This design was run with a modified .lib file in place of the original IHP SG13G2 PDK's. Gate delays, capacitances and power were changed (see the excerpt below), so these are not the results of the original IHP SG13G2. The PDK's .lef, .gds and wire RC files are unchanged.

===== src/rtl/cpu_pkg.sv =====
// Types shared across the pipeline: memory arbiter FSM states, access owners
// and the default bus widths.
package cpu_pkg;

    localparam int ADDR_W_DEFAULT = 32;
    localparam int DATA_W_DEFAULT = 32;

    typedef enum logic [1:0] {
        IDLE,
        BUSY_IF,
        BUSY_DM,
        DONE
    } arb_state_t;

    typedef enum logic {
        OWN_IF,
        OWN_DM
    } owner_t;

endpackage


===== src/rtl/memory_arbiter_if.sv =====
// Bundle of the fetch, memory-stage and memory-side signals around the arbiter.
// The master modport is the arbiter's view; slave is the surrounding pipeline/RAM.
interface memory_arbiter_if
    import cpu_pkg::*;
#(
    parameter int ADDR_W = ADDR_W_DEFAULT,
    parameter int DATA_W = DATA_W_DEFAULT
);

    logic              if_req;
    logic [ADDR_W-1:0] if_addr;
    logic [DATA_W-1:0] if_rdata;
    logic              if_ready;

    logic              dm_req;
    logic              dm_we;
    logic [ADDR_W-1:0] dm_addr;
    logic [DATA_W-1:0] dm_wdata;
    logic [DATA_W-1:0] dm_rdata;
    logic              dm_ready;

    logic              fetch_stall;
    logic              mem_stall;

    logic              ram_req;
    logic              ram_we;
    logic [ADDR_W-1:0] ram_addr;
    logic [DATA_W-1:0] ram_wdata;
    logic [DATA_W-1:0] ram_rdata;
    logic              ram_ready;

    modport master (
        input  if_req, if_addr, dm_req, dm_we, dm_addr, dm_wdata, ram_rdata, ram_ready,
        output if_rdata, if_ready, dm_rdata, dm_ready, fetch_stall, mem_stall,
               ram_req, ram_we, ram_addr, ram_wdata
    );

    modport slave (
        output if_req, if_addr, dm_req, dm_we, dm_addr, dm_wdata, ram_rdata, ram_ready,
        input  if_rdata, if_ready, dm_rdata, dm_ready, fetch_stall, mem_stall,
               ram_req, ram_we, ram_addr, ram_wdata
    );

endinterface


===== src/rtl/memory_arbiter.sv =====
// Shares one variable-latency memory between fetch and the memory stage; data wins.
// Define ARBITER_STARVATION_GUARD_EN to force a fetch grant after MAX_DATA_BURST data grants.
module memory_arbiter
    import cpu_pkg::*;
#(
    parameter int ADDR_W         = ADDR_W_DEFAULT,
    parameter int DATA_W         = DATA_W_DEFAULT,
    parameter int MAX_DATA_BURST = 4
) (
    input  logic             clk,
    input  logic             reset,
    memory_arbiter_if.master bus
);

    if (MAX_DATA_BURST < 1) begin : g_bad_burst
        $error("MAX_DATA_BURST must be at least 1");
    end

    arb_state_t        state_q, state_d;
    logic              grant;
    owner_t            grant_owner;
    logic              dm_wins;

    logic              ram_req_q;
    logic              ram_we_q;
    logic [ADDR_W-1:0] ram_addr_q;
    logic [DATA_W-1:0] ram_wdata_q;
    logic              if_ready_q;
    logic              dm_ready_q;
    logic [DATA_W-1:0] if_rdata_q;
    logic [DATA_W-1:0] dm_rdata_q;

`ifdef ARBITER_STARVATION_GUARD_EN
    localparam int BURST_W = $clog2(MAX_DATA_BURST + 1);

    logic [BURST_W-1:0] burst_q;

    // Fetch overrides data priority once the data side has had its burst.
    assign dm_wins = bus.dm_req && !(bus.if_req && burst_q == BURST_W'(MAX_DATA_BURST));

    always_ff @(posedge clk) begin
        if (reset) begin
            burst_q <= '0;
        end else if (state_q == IDLE) begin
            if (!bus.if_req || (grant && grant_owner == OWN_IF)) begin
                burst_q <= '0;
            end else if (grant && grant_owner == OWN_DM) begin
                burst_q <= burst_q + 1'b1;
            end
        end
    end
`else
    assign dm_wins = bus.dm_req;
`endif

    always_ff @(posedge clk) begin
        if (reset) begin
            state_q <= IDLE;
        end else begin
            state_q <= state_d;
        end
    end

    // NOTE: every output of this block gets a default first, so no path leaves
    // a signal unassigned and no latch is inferred.
    always_comb begin
        state_d     = state_q;
        grant       = 1'b0;
        grant_owner = OWN_DM;
        case (state_q)
            IDLE: begin
                if (dm_wins) begin
                    grant       = 1'b1;
                    grant_owner = OWN_DM;
                    state_d     = BUSY_DM;
                end else if (bus.if_req) begin
                    grant       = 1'b1;
                    grant_owner = OWN_IF;
                    state_d     = BUSY_IF;
                end
            end
            BUSY_IF, BUSY_DM: begin
                if (bus.ram_ready) begin
                    state_d = DONE;
                end
            end
            DONE:    state_d = IDLE;
            default: state_d = IDLE;
        endcase
    end

    // NOTE: sequential state is updated with non-blocking assignments so every
    // flop samples the pre-edge values regardless of statement order.
    always_ff @(posedge clk) begin
        if (reset) begin
            ram_req_q   <= 1'b0;
            ram_we_q    <= 1'b0;
            ram_addr_q  <= '0;
            ram_wdata_q <= '0;
            if_ready_q  <= 1'b0;
            dm_ready_q  <= 1'b0;
            if_rdata_q  <= '0;
            dm_rdata_q  <= '0;
        end else begin
            if (grant && grant_owner == OWN_DM) begin
                ram_we_q    <= bus.dm_we;
                ram_addr_q  <= bus.dm_addr;
                ram_wdata_q <= bus.dm_wdata;
            end else if (grant) begin
                ram_we_q    <= 1'b0;
                ram_addr_q  <= bus.if_addr;
            end

            ram_req_q  <= (state_d == BUSY_IF) || (state_d == BUSY_DM);
            if_ready_q <= (state_q == BUSY_IF) && bus.ram_ready;
            dm_ready_q <= (state_q == BUSY_DM) && bus.ram_ready;

            if (state_q == BUSY_IF && bus.ram_ready) begin
                if_rdata_q <= bus.ram_rdata;
            end
            // Stores complete with a ready pulse but leave the load data untouched.
            if (state_q == BUSY_DM && bus.ram_ready && !ram_we_q) begin
                dm_rdata_q <= bus.ram_rdata;
            end
        end
    end

    assign bus.ram_req     = ram_req_q;
    assign bus.ram_we      = ram_we_q;
    assign bus.ram_addr    = ram_addr_q;
    assign bus.ram_wdata   = ram_wdata_q;
    assign bus.if_ready    = if_ready_q;
    assign bus.dm_ready    = dm_ready_q;
    assign bus.if_rdata    = if_rdata_q;
    assign bus.dm_rdata    = dm_rdata_q;
    assign bus.fetch_stall = bus.if_req & ~if_ready_q;
    assign bus.mem_stall   = bus.dm_req & ~dm_ready_q;

endmodule


===== src/flat_wrapper.sv =====
// flat-port wrapper written by rule: the top's interface ports become plain ports
module memory_arbiter_flat import cpu_pkg::*;
#(
    parameter int ADDR_W         = ADDR_W_DEFAULT,
    parameter int DATA_W         = DATA_W_DEFAULT,
    parameter int MAX_DATA_BURST = 4
)
  (clk, reset, bus_if_req, bus_if_addr, bus_dm_req, bus_dm_we, bus_dm_addr, bus_dm_wdata, bus_ram_rdata, bus_ram_ready, bus_if_rdata, bus_if_ready, bus_dm_rdata, bus_dm_ready, bus_fetch_stall, bus_mem_stall, bus_ram_req, bus_ram_we, bus_ram_addr, bus_ram_wdata);
  memory_arbiter_if #(.ADDR_W(ADDR_W), .DATA_W(DATA_W)) bus_i ();
  input  logic clk;
  input  logic reset;
  input wire logic [$bits(bus_i.if_req)-1:0] bus_if_req;
  input wire logic [$bits(bus_i.if_addr)-1:0] bus_if_addr;
  input wire logic [$bits(bus_i.dm_req)-1:0] bus_dm_req;
  input wire logic [$bits(bus_i.dm_we)-1:0] bus_dm_we;
  input wire logic [$bits(bus_i.dm_addr)-1:0] bus_dm_addr;
  input wire logic [$bits(bus_i.dm_wdata)-1:0] bus_dm_wdata;
  input wire logic [$bits(bus_i.ram_rdata)-1:0] bus_ram_rdata;
  input wire logic [$bits(bus_i.ram_ready)-1:0] bus_ram_ready;
  output wire logic [$bits(bus_i.if_rdata)-1:0] bus_if_rdata;
  output wire logic [$bits(bus_i.if_ready)-1:0] bus_if_ready;
  output wire logic [$bits(bus_i.dm_rdata)-1:0] bus_dm_rdata;
  output wire logic [$bits(bus_i.dm_ready)-1:0] bus_dm_ready;
  output wire logic [$bits(bus_i.fetch_stall)-1:0] bus_fetch_stall;
  output wire logic [$bits(bus_i.mem_stall)-1:0] bus_mem_stall;
  output wire logic [$bits(bus_i.ram_req)-1:0] bus_ram_req;
  output wire logic [$bits(bus_i.ram_we)-1:0] bus_ram_we;
  output wire logic [$bits(bus_i.ram_addr)-1:0] bus_ram_addr;
  output wire logic [$bits(bus_i.ram_wdata)-1:0] bus_ram_wdata;
  assign bus_i.if_req = bus_if_req;
  assign bus_i.if_addr = bus_if_addr;
  assign bus_i.dm_req = bus_dm_req;
  assign bus_i.dm_we = bus_dm_we;
  assign bus_i.dm_addr = bus_dm_addr;
  assign bus_i.dm_wdata = bus_dm_wdata;
  assign bus_i.ram_rdata = bus_ram_rdata;
  assign bus_i.ram_ready = bus_ram_ready;
  assign bus_if_rdata = bus_i.if_rdata;
  assign bus_if_ready = bus_i.if_ready;
  assign bus_dm_rdata = bus_i.dm_rdata;
  assign bus_dm_ready = bus_i.dm_ready;
  assign bus_fetch_stall = bus_i.fetch_stall;
  assign bus_mem_stall = bus_i.mem_stall;
  assign bus_ram_req = bus_i.ram_req;
  assign bus_ram_we = bus_i.ram_we;
  assign bus_ram_addr = bus_i.ram_addr;
  assign bus_ram_wdata = bus_i.ram_wdata;
  memory_arbiter #(.ADDR_W(ADDR_W), .DATA_W(DATA_W), .MAX_DATA_BURST(MAX_DATA_BURST)) u_core (.clk(clk), .reset(reset), .bus(bus_i));
endmodule

===== config.mk =====
export PLATFORM = ihp-sg13g2
export DESIGN_NAME = memory_arbiter_flat
export DESIGN_NICKNAME = d
export VERILOG_FILES = /design/src/rtl/cpu_pkg.sv /design/src/rtl/memory_arbiter_if.sv /design/src/rtl/memory_arbiter.sv /design/src/flat_wrapper.sv
export SDC_FILE = /design/constraint.sdc
export NUM_CORES = 1
export LEC_CHECK = 0
export ABC_AREA = 0
export BUFFER_PORTS_ARGS = -buffer_cell sg13g2_buf_4
export CAP_MARGIN = 20
export CORE_MARGIN = 25
export CORE_UTILIZATION = 47
export DETAILED_ROUTE_END_ITERATION = 6
export GPL_TIMING_DRIVEN = 0
export LIB_FILES = /design/modified/sg13g2_stdcell_typ_1p20V_25C.lib
export PLACE_DENSITY = 0.78
export SLEW_MARGIN = 40
export SYNTH_ARGS = -nofsm -noshare
export SYNTH_HDL_FRONTEND = slang
export SYNTH_SLANG_ARGS = --single-unit

===== constraint.sdc =====
create_clock -name clk -period 2.06 [get_ports clk]
set_input_delay 0.412 -clock clk [delete_from_list [all_inputs] [get_ports clk]]
set_output_delay 0.412 -clock clk [all_outputs]
set_load 0.01 [all_outputs]

===== ihp-sg13g2_excerpts/config.mk =====
# From ihp-sg13g2/config.mk (excerpt)
# The design's config.mk overrides what is set with ?=.
export DONT_USE_CELLS += \
sg13g2_lgcp_1 \
sg13g2_sighold \
sg13g2_slgcp_1 \
sg13g2_dfrbp_2
export MIN_ROUTING_LAYER    ?= Metal2
export MAX_ROUTING_LAYER    ?= Metal5

===== ihp-sg13g2_excerpts/tech.lef =====
# From ihp-sg13g2/lef/sg13g2_tech.lef (excerpt)
LAYER Metal1
  TYPE ROUTING ;
  DIRECTION HORIZONTAL ;
  PITCH 0.42 ;
  WIDTH 0.16 ;
END Metal1
LAYER Metal2
  TYPE ROUTING ;
  DIRECTION VERTICAL ;
  PITCH 0.48 ;
  WIDTH 0.20 ;
END Metal2
LAYER Metal3
  TYPE ROUTING ;
  DIRECTION HORIZONTAL ;
  PITCH 0.42 ;
  WIDTH 0.20 ;
END Metal3
LAYER Metal4
  TYPE ROUTING ;
  DIRECTION VERTICAL ;
  PITCH 0.48 ;
  WIDTH 0.20 ;
END Metal4
LAYER Metal5
  TYPE ROUTING ;
  DIRECTION HORIZONTAL ;
  PITCH 0.42 ;
  WIDTH 0.20 ;
END Metal5
# From ihp-sg13g2/lef/sg13g2_stdcell.lef (excerpt)
SITE CoreSite
  CLASS CORE ;
  SIZE 0.48 BY 3.78 ;
END CoreSite

===== ihp-sg13g2_excerpts/setRC.tcl =====
# From ihp-sg13g2/setRC.tcl (excerpt)
# kohm/um and pF/um, for estimates until the routed wires are extracted.
set_layer_rc -layer Metal2 -resistance 2.53519E-03 -capacitance 1.69121E-04
set_layer_rc -layer Metal3 -resistance 1.54329E-03 -capacitance 1.82832E-04
set_layer_rc -layer Metal4 -resistance 6.31424E-04 -capacitance 1.66454E-04
set_layer_rc -layer Metal5 -resistance 6.84051E-04 -capacitance 8.57431E-05
set_wire_rc -signal -resistance 2.07259E-03 -capacitance 1.73072E-04
set_wire_rc -clock -resistance 2.48603E-03 -capacitance 1.44812E-04

===== ihp-sg13g2_excerpts/modified/cells.lib =====
/* modified .lib (not the original values) */
/* Excerpt of the modified library that the flow read. It holds, for a selection of cell families,
   the type with the most total area after synthesis of the first run. Some cells of the worst setup
   path after layout of the first run are included. Delay tables are given for some arcs of that
   path, cut to the rows and columns near its slews and loads. Further tables are examples, with
   their first few index points only. Other cells, attributes and tables are omitted. */
/* /design/modified/sg13g2_stdcell_typ_1p20V_25C.lib (modified) */
library (sg13g2_stdcell_typ_1p20V_25C) {
  delay_model : table_lookup;
  capacitive_load_unit (1,pf);
  leakage_power_unit : "1pW";
  time_unit : "1ns";
  voltage_unit : "1V";
  nom_voltage : 1.2;
  power_lut_template (POWER_7x7ds1) {
    variable_1 : input_transition_time;
    variable_2 : total_output_net_capacitance;
  }
  lu_table_template (TIMING_DELAY_7x7ds1) {
    variable_1 : input_net_transition;
    variable_2 : total_output_net_capacitance;
  }
  power_lut_template (passive_POWER_7x1ds1) {
    variable_1 : input_transition_time;
  }
  cell (sg13g2_a221oi_1) {
    area : 14.5152;
    cell_leakage_power : 124.706;
    pin (Y) {
      direction : "output";
      function : "!((A1*A2)+(B1*B2)+C1)";
      timing () {
        related_pin : "A1";
        timing_sense : negative_unate;
        timing_type : combinational;
        cell_rise (TIMING_DELAY_7x7ds1) {
          index_1 ("0.0186, 0.0966, 0.174");
          index_2 ("0.001, 0.0234");
          values ( \
            "0.0918394, 0.264321", \
            "0.116218, 0.290508", \
            "0.133137, 0.310248" \
          );
        }
      }
    }
    pin (A1) {
      direction : "input";
      capacitance : 0.00219525;
      rise_capacitance : 0.00217652;
      fall_capacitance : 0.00221397;
    }
    pin (A2) {
      direction : "input";
      capacitance : 0.00222183;
      rise_capacitance : 0.00225756;
      fall_capacitance : 0.0021861;
    }
    pin (B1) {
      direction : "input";
      capacitance : 0.00216415;
      rise_capacitance : 0.002158;
      fall_capacitance : 0.00217031;
    }
    pin (B2) {
      direction : "input";
      capacitance : 0.00223524;
      rise_capacitance : 0.00228308;
      fall_capacitance : 0.0021874;
    }
    pin (C1) {
      direction : "input";
      capacitance : 0.00211337;
      rise_capacitance : 0.00217069;
      fall_capacitance : 0.00205604;
    }
  }
  cell (sg13g2_buf_1) {
    area : 7.2576;
    cell_leakage_power : 76.1187;
    pin (X) {
      direction : "output";
      function : "A";
      timing () {
        related_pin : "A";
        timing_sense : positive_unate;
        timing_type : combinational;
        cell_rise (TIMING_DELAY_7x7ds1) {
          index_1 ("0.0186, 0.0966, 0.174");
          index_2 ("0.001, 0.0234, 0.039, 0.0648");
          values ( \
            "0.0313116, 0.0726485, 0.100101, 0.145416", \
            "0.0522738, 0.0940136, 0.121511, 0.166755", \
            "0.0653864, 0.107591, 0.135036, 0.180356" \
          );
        }
        cell_fall (TIMING_DELAY_7x7ds1) {
          index_1 ("0.0186, 0.0966");
          index_2 ("0.001, 0.0234, 0.039, 0.0648, 0.108");
          values ( \
            "0.0331999, 0.0679713, 0.0899476, 0.126106, 0.186572", \
            "0.0538532, 0.0895457, 0.111564, 0.147751, 0.208224" \
          );
        }
      }
    }
    pin (A) {
      direction : "input";
      capacitance : 0.00208232;
      rise_capacitance : 0.00210931;
      fall_capacitance : 0.00205533;
    }
  }
  cell (sg13g2_buf_4) {
    area : 14.5152;
    pin (X) {
      direction : "output";
      function : "A";
      timing () {
        related_pin : "A";
        timing_sense : positive_unate;
        timing_type : combinational;
        cell_rise (TIMING_DELAY_7x7ds1) {
          index_1 ("0.0186, 0.0966");
          index_2 ("0.001, 0.0936, 0.156");
          values ( \
            "0.0446435, 0.0922774, 0.120011", \
            "0.0709141, 0.119293, 0.146883" \
          );
        }
      }
    }
    pin (A) {
      direction : "input";
      capacitance : 0.00340598;
      rise_capacitance : 0.00355046;
      fall_capacitance : 0.0032615;
    }
  }
  cell (sg13g2_dfrbpq_1) {
    area : 48.9888;
    cell_leakage_power : 449.254;
    pin (Q) {
      direction : "output";
      function : "IQ";
      timing () {
        related_pin : "CLK";
        timing_sense : non_unate;
        timing_type : rising_edge;
        cell_rise (TIMING_DELAY_7x7ds1) {
          index_1 ("0.0186, 0.0966, 0.174");
          index_2 ("0.001, 0.0234, 0.039");
          values ( \
            "0.104729, 0.148443, 0.177464", \
            "0.129902, 0.174, 0.2031", \
            "0.1471, 0.191118, 0.22021" \
          );
        }
      }
    }
    pin (CLK) {
      direction : "input";
      capacitance : 0.00238192;
      rise_capacitance : 0.00255364;
      fall_capacitance : 0.00218159;
      internal_power () {
        rise_power (passive_POWER_7x1ds1) {
          index_1 ("0.0186, 0.0966, 0.174");
          values ( \
            "0.0109363, 0.0105539, 0.01058" \
          );
        }
      }
    }
    pin (D) {
      direction : "input";
      capacitance : 0.00122087;
      rise_capacitance : 0.0012122;
      fall_capacitance : 0.00122956;
    }
    pin (RESET_B) {
      direction : "input";
      capacitance : 0.00437453;
      rise_capacitance : 0.00438307;
      fall_capacitance : 0.00436741;
    }
    ff (IQ,IQN) {
      clear : "RESET_B'";
      clocked_on : "CLK";
      next_state : "D";
    }
  }
  cell (sg13g2_inv_1) {
    area : 5.4432;
    cell_leakage_power : 44.7323;
    pin (Y) {
      direction : "output";
      function : "!(A)";
      timing () {
        related_pin : "A";
        timing_sense : negative_unate;
        timing_type : combinational;
        cell_fall (TIMING_DELAY_7x7ds1) {
          index_1 ("0.0186, 0.0966");
          index_2 ("0.0234, 0.039, 0.0648");
          values ( \
            "0.0512252, 0.0756917, 0.116103", \
            "0.0836735, 0.110392, 0.151699" \
          );
        }
      }
    }
    pin (A) {
      direction : "input";
      capacitance : 0.00318287;
      rise_capacitance : 0.00324031;
      fall_capacitance : 0.00312544;
    }
  }
  cell (sg13g2_mux2_1) {
    area : 18.144;
    cell_leakage_power : 128.096;
    pin (X) {
      direction : "output";
      function : "(!S*A0)+(S*A1)";
      timing () {
        related_pin : "A0";
        timing_sense : positive_unate;
        timing_type : combinational;
        cell_rise (TIMING_DELAY_7x7ds1) {
          index_1 ("0.0186, 0.0966");
          index_2 ("0.001, 0.0234, 0.039");
          values ( \
            "0.0762072, 0.144328, 0.187146", \
            "0.110464, 0.178905, 0.221816" \
          );
        }
      }
      internal_power () {
        related_pin : "S";
        rise_power (POWER_7x7ds1) {
          index_1 ("0.0186, 0.0966");
          index_2 ("0.001, 0.0234, 0.039");
          values ( \
            "0.0137059, 0.0142806, 0.0143222", \
            "0.013568, 0.0141136, 0.0142017" \
          );
        }
      }
    }
    pin (A0) {
      direction : "input";
      capacitance : 0.00205761;
      rise_capacitance : 0.00208903;
      fall_capacitance : 0.00202618;
    }
    pin (A1) {
      direction : "input";
      capacitance : 0.00213461;
      rise_capacitance : 0.00216591;
      fall_capacitance : 0.00210332;
    }
    pin (S) {
      direction : "input";
      capacitance : 0.00373723;
      rise_capacitance : 0.00377148;
      fall_capacitance : 0.00370298;
    }
  }
  cell (sg13g2_nand2b_1) {
    area : 9.072;
    cell_leakage_power : 79.7432;
    pin (Y) {
      direction : "output";
      function : "!(!A_N*B)";
      timing () {
        related_pin : "A_N";
        timing_sense : positive_unate;
        timing_type : combinational;
        cell_rise (TIMING_DELAY_7x7ds1) {
          index_1 ("0.0186, 0.0966");
          index_2 ("0.001, 0.0234");
          values ( \
            "0.0447973, 0.101104", \
            "0.0734793, 0.130277" \
          );
        }
      }
    }
    pin (A_N) {
      direction : "input";
      capacitance : 0.00224218;
      rise_capacitance : 0.0022721;
      fall_capacitance : 0.00221226;
    }
    pin (B) {
      direction : "input";
      capacitance : 0.00302537;
      rise_capacitance : 0.00314371;
      fall_capacitance : 0.00290704;
    }
  }
  cell (sg13g2_nor2_1) {
    area : 7.2576;
    pin (Y) {
      direction : "output";
      function : "!(A+B)";
      timing () {
        related_pin : "A";
        timing_sense : negative_unate;
        timing_type : combinational;
        cell_rise (TIMING_DELAY_7x7ds1) {
          index_1 ("0.0186, 0.0966");
          index_2 ("0.001, 0.0234");
          values ( \
            "0.0440453, 0.181563", \
            "0.0688911, 0.214242" \
          );
        }
      }
    }
    pin (A) {
      direction : "input";
      capacitance : 0.00291905;
      rise_capacitance : 0.00289169;
      fall_capacitance : 0.00294641;
    }
    pin (B) {
      direction : "input";
      capacitance : 0.0028023;
      rise_capacitance : 0.00287306;
      fall_capacitance : 0.00273153;
    }
  }
  cell (sg13g2_nor2b_1) {
    area : 9.072;
    cell_leakage_power : 108.114;
    pin (Y) {
      direction : "output";
      function : "!(A+!B_N)";
      internal_power () {
        related_pin : "B_N";
        rise_power (POWER_7x7ds1) {
          index_1 ("0.0186, 0.0966");
          index_2 ("0.001, 0.0234, 0.039");
          values ( \
            "0.00502072, 0.00521318, 0.00519944", \
            "0.00490607, 0.00515243, 0.00526023" \
          );
        }
      }
    }
    pin (A) {
      direction : "input";
      capacitance : 0.00280654;
      rise_capacitance : 0.00287748;
      fall_capacitance : 0.0027356;
    }
    pin (B_N) {
      direction : "input";
      capacitance : 0.00217529;
      rise_capacitance : 0.00220428;
      fall_capacitance : 0.00214631;
    }
  }
  cell (sg13g2_o21ai_1) {
    area : 9.072;
    cell_leakage_power : 78.5168;
    pin (Y) {
      direction : "output";
      function : "!((A1+A2)*B1)";
      timing () {
        related_pin : "A1";
        timing_sense : negative_unate;
        timing_type : combinational;
        cell_rise (TIMING_DELAY_7x7ds1) {
          index_1 ("0.0186, 0.0966");
          index_2 ("0.001, 0.0234, 0.039");
          values ( \
            "0.0528048, 0.176665, 0.261477", \
            "0.0753252, 0.202265, 0.287301" \
          );
        }
      }
    }
    pin (A1) {
      direction : "input";
      capacitance : 0.00354013;
      rise_capacitance : 0.00363739;
      fall_capacitance : 0.00344287;
    }
    pin (A2) {
      direction : "input";
      capacitance : 0.00350763;
      rise_capacitance : 0.00370392;
      fall_capacitance : 0.00331134;
    }
    pin (B1) {
      direction : "input";
      capacitance : 0.00337011;
      rise_capacitance : 0.0034646;
      fall_capacitance : 0.00327562;
    }
  }
  cell (sg13g2_or2_1) {
    area : 9.072;
    cell_leakage_power : 103.406;
    pin (X) {
      direction : "output";
      function : "(A+B)";
      timing () {
        related_pin : "A";
        timing_sense : positive_unate;
        timing_type : combinational;
        cell_rise (TIMING_DELAY_7x7ds1) {
          index_1 ("0.0186, 0.0966");
          index_2 ("0.001, 0.0234");
          values ( \
            "0.0332564, 0.0721812", \
            "0.0551829, 0.0944165" \
          );
        }
      }
    }
    pin (A) {
      direction : "input";
      capacitance : 0.00229594;
      rise_capacitance : 0.00228715;
      fall_capacitance : 0.00230472;
    }
    pin (B) {
      direction : "input";
      capacitance : 0.00213632;
      rise_capacitance : 0.00218453;
      fall_capacitance : 0.0020881;
    }
  }
  cell (sg13g2_tiehi) {
    area : 7.2576;
    cell_leakage_power : 45.8722;
    pin (L_HI) {
      direction : "output";
      function : "1";
    }
  }
  cell (sg13g2_xor2_1) {
    area : 14.5152;
    cell_leakage_power : 123.827;
    pin (X) {
      direction : "output";
      function : "(A^B)";
      timing () {
        related_pin : "A";
        timing_sense : non_unate;
        timing_type : combinational;
        cell_rise (TIMING_DELAY_7x7ds1) {
          index_1 ("0.0186, 0.0966, 0.174");
          index_2 ("0.001, 0.0234, 0.039");
          values ( \
            "0.0440446, 0.143, 0.210775", \
            "0.0655047, 0.167825, 0.23582", \
            "0.0786375, 0.188723, 0.257287" \
          );
        }
      }
    }
    pin (A) {
      direction : "input";
      capacitance : 0.00649216;
      rise_capacitance : 0.00656942;
      fall_capacitance : 0.00641487;
    }
    pin (B) {
      direction : "input";
      capacitance : 0.00580324;
      rise_capacitance : 0.00589495;
      fall_capacitance : 0.00571153;
    }
  }
}

The following results are with the modified .lib, not the original.
Cells and area after synthesis of the first run, for the excerpt's cell types:

Instances and area
* dfrbpq_1: number 134, area of all instances 6564.5 um2
* mux2_1: number 64, area of all instances 1161.2 um2
* nor2b_1: number 97, area of all instances 880.0 um2
* o21ai_1: number 66, area of all instances 598.8 um2
* a221oi_1: number 32, area of all instances 464.5 um2
* buf_1: number 48, area of all instances 348.4 um2
* nand2b_1: number 35, area of all instances 317.5 um2
* inv_1: number 34, area of all instances 185.1 um2
* nor2_1: number 5, area of all instances 36.3 um2
* xor2_1: number 1, area of all instances 14.5 um2
* or2_1: number 1, area of all instances 9.1 um2
* tiehi: number 1, area of all instances 7.3 um2
* other types (8): number 83, area of all instances 860.0 um2
* all cells: number 601, area of all instances 11447.0 um2

Slew, load and delay along the final worst setup path of the first run:

Loads are pin plus wire capacitance. Wire resistance can move a delay away from a plain table lookup.

* path type: in2out
* arrival at the input port: 0.4120 ns

Arc by arc
* buf_1: arc A -> X, edges rise -> rise, wire delay to the input 0.0002 ns, input slew 0.0004 ns, load capacitance 0.0286 pF, arc delay 0.0765 ns
* inv_1: arc A -> Y, edges rise -> fall, wire delay to the input 0.0008 ns, input slew 0.0772 ns, load capacitance 0.0276 pF, arc delay 0.0824 ns
* buf_1: arc A -> X, edges fall -> fall, wire delay to the input 0.0004 ns, input slew 0.0683 ns, load capacitance 0.0117 pF, arc delay 0.0632 ns
* buf_1: arc A -> X, edges fall -> fall, wire delay to the input 0.0001 ns, input slew 0.0288 ns, load capacitance 0.0456 pF, arc delay 0.1014 ns
* nor2_1: arc A -> Y, edges fall -> rise, wire delay to the input 0.0008 ns, input slew 0.0917 ns, load capacitance 0.0052 pF, arc delay 0.0947 ns
* buf_4: arc A -> X, edges rise -> rise, wire delay to the input 0.0000 ns, input slew 0.0694 ns, load capacitance 0.0185 pF, arc delay 0.0707 ns

* arrival time: 0.9037 ns
* required time: 1.6480 ns
* setup slack: 0.7443 ns

The following results are with the modified .lib, not the original.
==> results.md, run 1 <==
- Status: finished with violations
- Violated checks: max-fanout violations
- TritonCTS Sinks: 134
- Setup violators final: 0
- P_leak: roughly 370 nW
- Simple-Gate Fraction of Synth Area: 0.1379
- Post-synthesis mux area share: 0.1014
- Detailed-route via count: slightly below 6000
- Setup_tns: 0 ns
- Drt wl/cell: just under 30 um
- Ys Warns: 1
- Core area: 0.02351 mm^2
- Share of layout cells above drive strength 1: 0.2998
- Tot GR Track Use: 0.1021
- Xor/xnor share of the synthesized area: 0.001268
- Slew Limit Headroom: 0.9109
- Synth area leader: dfrbpq_1
- Height of the die: 206.1 um
- Syn Std Cell Area: 0.01145 mm^2
- Max-fanout violation count: 1
- Cell mode on critical path: buf_1
- First-pass GRT wire length: between 40000 and 50000 um
- Clk slew on worst S/H paths: approximately 0.010 ns
- Layout area overhead: 58.82%
- Diode count: 0
- CTS tree: done
- Hold_buf cts: 0
- Max_cap viols: 0
- Synthesis-stage register bit count: roughly 130
- Seq/Total Area, Yosys: 0.5735
- Slew Limit Fails: 0
- CTS Buf Count: ~50
- Htree depth: 5
- Design area: between 0.015 and 0.02 mm^2
- Crit path arrival time: ~0.9 ns
- Die Span X: roughly 210 um
- Critical Path RT: between 1.5 and 2 ns
- Worst path top cell family by delay: buffers and inverters
- Initial drt markers: 316
- Clk_skew: a little over 0.004 ns
- Min Hold Slack: just over 0.2 ns
- Power, Total: 8.854 mW
- Worst Path Buf+Inv: 5
- Overflow after GRT: 0
- CP max stage delay: roughly 0.10 ns
- Fin crit period: ~1.3 ns
- Largest net degree at the start of global routing: 17
- Crit path cell chain: buf_1, inv_1, buf_1, buf_1, nor2_1, buf_4
- Critical path class: input port to output port
- Routed Wire Length: between 30000 and 40000 um
- Final hold vios: 0
- Drc violations: 0
- Initial antenna violation count: 0
- Site row count: 40
- Worst-Skew Late Latency: ~0.21 ns
- Mean Syn Cell Area: 19.05 um^2
- Maximum VDD drop: about 7.6 mV
- Synth top area cells: dfrbpq_1, mux2_1, nor2b_1
- Slowest-stage cell, CP: buf_1
- I/O pin cnt: 268
- RSZ-0062 raised after global routing: false
- Die area: roughly 0.042 mm^2
- Routed Antenna Nets: 0
- Crit share post-route: 0.6387
- CP Launch Type: input port
- CP Capture Type: output port
- Max frequency: between 700 and 800 MHz
- Netlist cell types: 20
- Worst-margin pin slew: about 0.22 ns
- DP Wirelength: 26960 um
- Compound-Gate Fraction of Synth Area: 0.1225
- Power density over the cells: around 490 mW/mm^2
- Routability congestion estimate: 0.6016
- Most common cell in the netlist: dfrbpq_1
- Root Buffer: buf_8
- R2R setup slack: around 1.1 ns
- Clk buf depth: 3
- Synth Flop Type: dfrbpq_1
- Vias per inst: roughly 5.3
- Post-Synthesis Cells: about 600
- Placed cell areas: roughly 0.017 mm^2
- Final nets: 1234
- Pre-Repair DR Iteration Count: 4
- CP max FO: 8
- Tap cells: 0
- Vias in the first global route: roughly 6200
- Share of the synthesized area in the top cell type: 0.5735
- Initial Utilization: 0.4868
- Port bufs: around 270
- Post-CTS Setup Bufs: 0
- Most frequent cells after synthesis: dfrbpq_1, nor2b_1, o21ai_1
- HP Class: flop to flop
- Largest family of logic cells by synthesized area: simple AND/OR/NAND/NOR gates
- Post-CTS sizing: 0
## worst register-to-register path, stage delays in order (launching register included)
cell and delay, ns:
dfrbpq_1 0.13, buf_16 0.05, nand3b_1 0.13, nor2_2 0.22, buf_8 0.09, buf_1 0.11, mux2_1 0.19
## final timing paths
kind | start | end | depth (start not counted)
setup / recovery | bus_dm_req | bus_mem_stall | 6
hold / removal | u_core.bus.ram_addr[14] | u_core.bus.ram_addr[14] | 2
setup reg to reg | u_core.state_q[0] | u_core.bus.dm_rdata[19] | 6
hold reg to reg | u_core.bus.ram_addr[14] | u_core.bus.ram_addr[14] | 2
## cell type report
type                    instances  area (um^2)
fillers                      1015         5334
clock buffers                  55         1559
plain buffers                  58        533.4
inverters                      34        185.1
flip-flops and latches        134         6565
tie cells                     134        972.5
multi-input cells             374         4157
repair buffers                315         4209
## flip-flops by register name (all words and copies together), names as in the netlist
name                  flops
u_core.bus.dm_rdata      32
u_core.bus.dm_ready       1
u_core.bus.if_rdata      32
u_core.bus.if_ready       1
u_core.bus.ram_addr      32
u_core.bus.ram_req        1
u_core.bus.ram_wdata     32
u_core.bus.ram_we         1
u_core.state_q            2
## cells by family (layout without fill, tap and decap cells)
kind of cell	after synthesis	in the layout
other	1	134
DFF	134	134
and+or+nand+nor	174	174
buffers and inverters	92	462
xor gates and xnor gates	1	1
muxes	64	64
AOI/OAI and AO/OA	135	135
## placed cells by master, fill, tap and decap left out
cell and count:
tiehi 134, buf_2 11, buf_8 37, or2_1 1, buf_1 98, buf_16 17, inv_1 34, nand2b_1 35
nor2_2 1, a21o_1 1, nor2_1 5, nor2b_1 97, buf_4 265, a21oi_1 36, o21ai_1 66, nand3_1 33
mux2_1 64, dfrbpq_1 134, xor2_1 1, nand3b_1 2, a221oi_1 32
## power by group
| part | switching (mW) | internal [mW] | total [mW] |
|---|---|---|---|
| Clock | 0.882 | 3.14 | 4.02 |
| Sequential | 0.0594 | 3.72 | 3.78 |
| Combinational | 0.390 | 0.659 | 1.05 |
## layer usage
layer | wire length (um) | GRT usage | vias up
Metal1 | - | - | 3046
Metal3 | 13970 | 0.1559 | 110
Metal2 | 17840 | 0.2634 | 2678
Metal5 | 0 | 0 | -
Metal4 | 775 | 0.0008325 | 0
## metrics by stage
stage                     cells  worst slack [ns]    util
after CTS                  1104            0.7353  0.7731
after floorplan             734            0.9290       -
final                      1104            0.7443  0.7731
after global routing       1104            0.6790  0.7731
after detailed placement   1049            0.7670  0.7069
after global placement      999            0.8005  0.6914
No activity file was read; power rests on OpenSTA's default activity.
==> run 2: changes to the inputs <==
CORE_UTILIZATION = 45   (was 47)
clock period = 1.2 ns   (was 2.06 ns; I/O delays follow)
The following results are with the modified .lib, not the original.
==> results.md, run 2 (synthesized netlist as in run 1, its figures left out) <==
- Final hold vios: 0
- HP Class: input port to flop
- Overflow after GRT: 0
- Crit path arrival time: between 1 and 1.5 ns
- Min-delay src: bus_dm_wdata[12]
- Final nets: between 1000 and 1500
- Detailed-route via count: 5721
- Crit. Startpoint: u_core.state_q[0]
- DP Wirelength: between 20000 and 30000 um
- Share of layout cells above drive strength 1: 0.2998
- Diode count: 0
- Drt wl/cell: 29.11 um
- CTS Buf Count: slightly below 50
- Maximum VDD drop: about 10 mV
- Clk buf depth: 3
- TritonCTS Sinks: 134
- R2R setup slack: between 0.15 and 0.2 ns
- First-pass GRT wire length: roughly 48000 um
- Die area: 0.04389 mm^2
- Power density over the cells: 833.9 mW/mm^2
- Largest net degree at the start of global routing: 17
- RSZ-0062 raised after global routing: false
- DR WL Metal4: between 700 and 800 um
- Critical Path RT: 1.32 ns
- Htree depth: 5
- Status: finished with violations
- Max frequency: approximately 970 MHz
- Fin crit period: roughly 1.0 ns
- Initial drt markers: between 300 and 400
- CP max FO: 8
- Max_cap viols: 0
- Die Span X: around 210 um
- WHS Endpoint: u_core.bus.ram_wdata[12]
- CP Capture Type: flop
- Port bufs: 265
- Vias per inst: just over 5
- Initial antenna violation count: 0
- Worst R2R Path Depth: 6
- Initial Utilization: 0.4649
- Clk_skew: around 0.0049 ns
- CTS tree: done
- Tot GR Track Use: 0.09720
- Worst reg2reg path startpoint: u_core.state_q[0]
- Max-fanout violation count: 1
- Hold path depth: 3
- Root Buffer: buf_8
- Metal3 WL: 13460 um
- Layout area overhead: 58.82%
- Commonest non-fill, non-tap cell in the layout: buf_4
- Worst-Skew Late Latency: approximately 0.21 ns
- I/O pin cnt: about 270
- Min Hold Slack: roughly 0.16 ns
- Height of the die: between 200 and 250 um
- Drc violations: 0
- Capturing point of the worst reg2reg path: u_core.bus.dm_rdata[29]
- Setup_tns: 0 ns
- Slowest-stage cell, CP: nor2_2
- Clk slew on worst S/H paths: approximately 0.010 ns
- Crit share post-route: 0.8603
- CP max stage delay: between 0.2 and 0.25 ns
- Tap cells: 0
- CP Launch Type: flop
- Core area: 0.02462 mm^2
- Site row count: around 40
- Pre-Repair DR Iteration Count: 4
- P_leak: roughly 430 nW
- Routed Antenna Nets: 0
- Routability congestion estimate: around 0.57
- Vias in the first global route: a little over 6000
- Crit path cell chain: buf_16, nand3b_1, nor2_2, buf_8, buf_1, mux2_1
- Hold_buf cts: 0
- Violated checks: max-fanout violations
- WL Metal2: about 18000 um
- Worst-margin pin slew: around 0.24 ns
- Power, Total: roughly 15 mW
- Post-CTS Setup Bufs: 0
- Slew Limit Headroom: 0.9030
- Slew Limit Fails: 0
- Critical path class: flop to flop
- Commonest cells after routing, fill and taps aside: buf_4, dfrbpq_1, tiehi, buf_1, nor2b_1
- Routed Wire Length: between 30000 and 40000 um
- Post-CTS sizing: 0
- Setup violators final: 0
run 2: worst max path at each step:
stage | to | slack, ns | cells past startpoint
floorplan | u_core.bus.dm_rdata[10] | 0.40 | 4
global placement | u_core.bus.dm_rdata[15] | 0.20 | 5
detailed placement | u_core.bus.dm_rdata[29] | 0.07 | 6
CTS | u_core.bus.dm_rdata[29] | 0.15 | 6
global route | u_core.bus.dm_rdata[30] | 0.08 | 6
finish | u_core.bus.dm_rdata[29] | 0.17 | 6
run 2: metal layers:
metal,track usage,part of all wire,vias up
Metal1,-,-,3048
Metal2,0.2538,0.56,2564
Metal3,0.1454,0.42,109
Metal4,0.001177,0.024,0
Metal5,0,0,-
run 2: power breakdown:
group	internal (mW)	switching, mW	total (mW)
Clock	5.39	1.48	6.88
Combinational	1.13	0.662	1.79
Sequential	6.39	0.102	6.49
Total	12.9	2.25	15.2
run 2: layout make-up:
type / count / area [um^2]
clock buffer: 55 / 1559
inverter: 34 / 185.1
timing repair buffer: 315 / 4209
multi-input combinational: 374 / 4157
buffer: 58 / 533.4
sequential: 134 / 6565
tie: 134 / 972.5
fill: 1101 / 6443
run 2: stage by stage:
| step | instance area [um^2] | instances | setup WS [ns] | utilization |
|---|---|---|---|---|
| after floorplan | 12410 | 734 | 0.4001 | - |
| after global placement | 16260 | 999 | 0.2030 | 0.6603 |
| after detailed placement | 16620 | 1049 | 0.06584 | 0.6750 |
| after CTS | 18180 | 1104 | 0.1548 | 0.7383 |
| after global routing | 18180 | 1104 | 0.08265 | 0.7383 |
| final | 18180 | 1104 | 0.1677 | 0.7383 |
run 2: worst max-delay path: cells and delay by family, from the launching register on:
family,cells,cell delay (ns)
AND/OR/NAND/NOR,2,0.37
buffers and inverters,3,0.26
multiplexers,1,0.19
flip-flops,1,0.13
==> run 3: changes to the inputs <==
CAP_MARGIN = 10   (was 20)
CORE_UTILIZATION = 32   (was 45)
PLACE_DENSITY = default   (was 0.78)
The following results are with the modified .lib, not the original.
==> results.md, run 3 (synthesized netlist as in run 1, its figures left out) <==
- Status: finished with violations
- Violated checks: max-fanout violations
- Clk slew on worst S/H paths: 0.02 ns
- Slew Limit Fails: 0
- Min Hold Slack: between 0.15 and 0.2 ns
- Worst path top cell family by delay: simple AND/OR/NAND/NOR gates
- TritonCTS Sinks: approximately 130
- Port bufs: between 200 and 300
- Tot GR Track Use: 0.07928
- Cells after DPL: approximately 1000
- Height of the die: between 200 and 250 um
- Placed cell areas: ~0.017 mm^2
- Die Span X: around 240 um
- WL Metal2: 18900 um
- Clk buf depth: 3
- HP Class: input port to flop
- Share of layout cells above drive strength 1: 0.2998
- Final nets: approximately 1200
- Max frequency: slightly below 1000 MHz
- Final hold vios: 0
- Crit share post-route: 0.8489
- Worst-margin pin slew: roughly 0.24 ns
- Power, Total: roughly 15 mW
- Max_cap viols: 0
- Detailed-route via count: approximately 5700
- Vias per inst: approximately 5.2
- Routed Antenna Nets: 0
- Filler cell count: roughly 2000
- Drc violations: 0
- Initial Utilization: 0.3276
- Largest net degree at the start of global routing: 17
- Slew Limit Headroom: 0.9035
- Multi-input gate area: ~0.0042 mm^2
- I/O pin cnt: roughly 270
- Critical Path RT: between 1 and 1.5 ns
- DR WL Metal4: roughly 900 um
- Commonest cells after routing, fill and taps aside: buf_4, dfrbpq_1, tiehi, buf_1, nor2b_1
- Fin crit period: roughly 1.0 ns
- Site row count: 49
- Die area: about 0.057 mm^2
- Top sig layer: Metal4
- Worst-Skew Late Latency: between 0.2 and 0.25 ns
- Final non-filler cell total: around 1100
- Overflow after GRT: 0
- DP Wirelength: ~29000 um
- CP Capture Type: flop
- Register area: between 0.006 and 0.007 mm^2
- Layout area overhead: 58.82%
- Metal3 WL: approximately 14000 um
- Vias in the first global route: 6245
- Setup violators final: 0
- CTS Buf Count: just under 50
- Commonest non-fill, non-tap cell in the layout: buf_4
- Crit path arrival time: around 1.1 ns
- RSZ-0062 raised after global routing: false
- Crit path cell chain: buf_16, nand3b_1, nor2_2, buf_8, buf_1, mux2_1
- Critical path class: flop to flop
- First-pass GRT wire length: roughly 50000 um
- Routed Wire Length: 34140 um
- Worst Path Buf+Inv: 3
- Power density over the cells: 837.2 mW/mm^2
- Tap cells: 0
- Initial drt markers: approximately 330
- CTS tree: done
- Hold_buf cts: 0
- Design area: 0.01818 mm^2
- Max-fanout violation count: 1
- Initial antenna violation count: 0
- Diode count: 0
- Clk_skew: 0.006752 ns
- Htree depth: 5
- Post-CTS sizing: 0
- Slowest-stage cell, CP: nor2_2
- Setup_tns: 0 ns
- Pre-Repair DR Iteration Count: 5
- Maximum VDD drop: ~13 mV
- Routability congestion estimate: ~0.56
- CP max stage delay: 0.23 ns
- Drt wl/cell: ~31 um
- Root Buffer: buf_8
- Post-CTS Setup Bufs: 0
- P_leak: roughly 930 nW
- CP Launch Type: flop
- Core area: about 0.035 mm^2
- CP max FO: 8
run 3: cell counts in the layout (fill, tap and decap cells not counted):
Identical to the previous run, type by type.
run 3: final timing paths:
path / from / to / slack, ns / cells after the start
worst max-delay path: u_core.state_q[0] / u_core.bus.dm_rdata[29] / 0.18 / 6
worst min-delay path: bus_dm_wdata[26] / u_core.bus.ram_wdata[26] / 0.15 / 3
worst max register to register: u_core.state_q[0] / u_core.bus.dm_rdata[29] / 0.18 / 6
worst min register to register: u_core.bus.ram_addr[3] / u_core.bus.ram_addr[3] / 0.20 / 2
run 3: power by group:
part / total [mW] / switching [mW] / internal, mW
Combinational: 1.81 / 0.680 / 1.13
Clock: 6.92 / 1.53 / 5.39
Sequential: 6.49 / 0.100 / 6.39
run 3: layout make-up:
type	count	area share
sequential	134	0.3611
timing repair buffer	315	0.2315
multi-input combinational	374	0.2286
clock buffer	55	0.08573
tie	134	0.05349
buffer	58	0.02934
inverter	34	0.01018
run 3: routing by layer:
metal | vias to the layer above | global-route usage
Metal4 | 0 | 0
Metal3 | 79 | 0.1218
Metal5 | - | 0
Metal1 | 3037 | -
Metal2 | 2620 | 0.2039
run 3: worst register-to-register path, stage by stage (launching register included):
cell      delay (ns)
dfrbpq_1        0.13
buf_16          0.05
nand3b_1        0.13
nor2_2          0.24
buf_8           0.09
buf_1           0.12
mux2_1          0.19
run 3: through the flow:
step / util / setup slack (ns)
after global placement: 0.4653 / 0.2111
after detailed placement: 0.4757 / 0.04785
after floorplan: - / 0.4001
after global routing: 0.5203 / 0.06917
after CTS: 0.5203 / 0.09148
final: 0.5203 / 0.1813
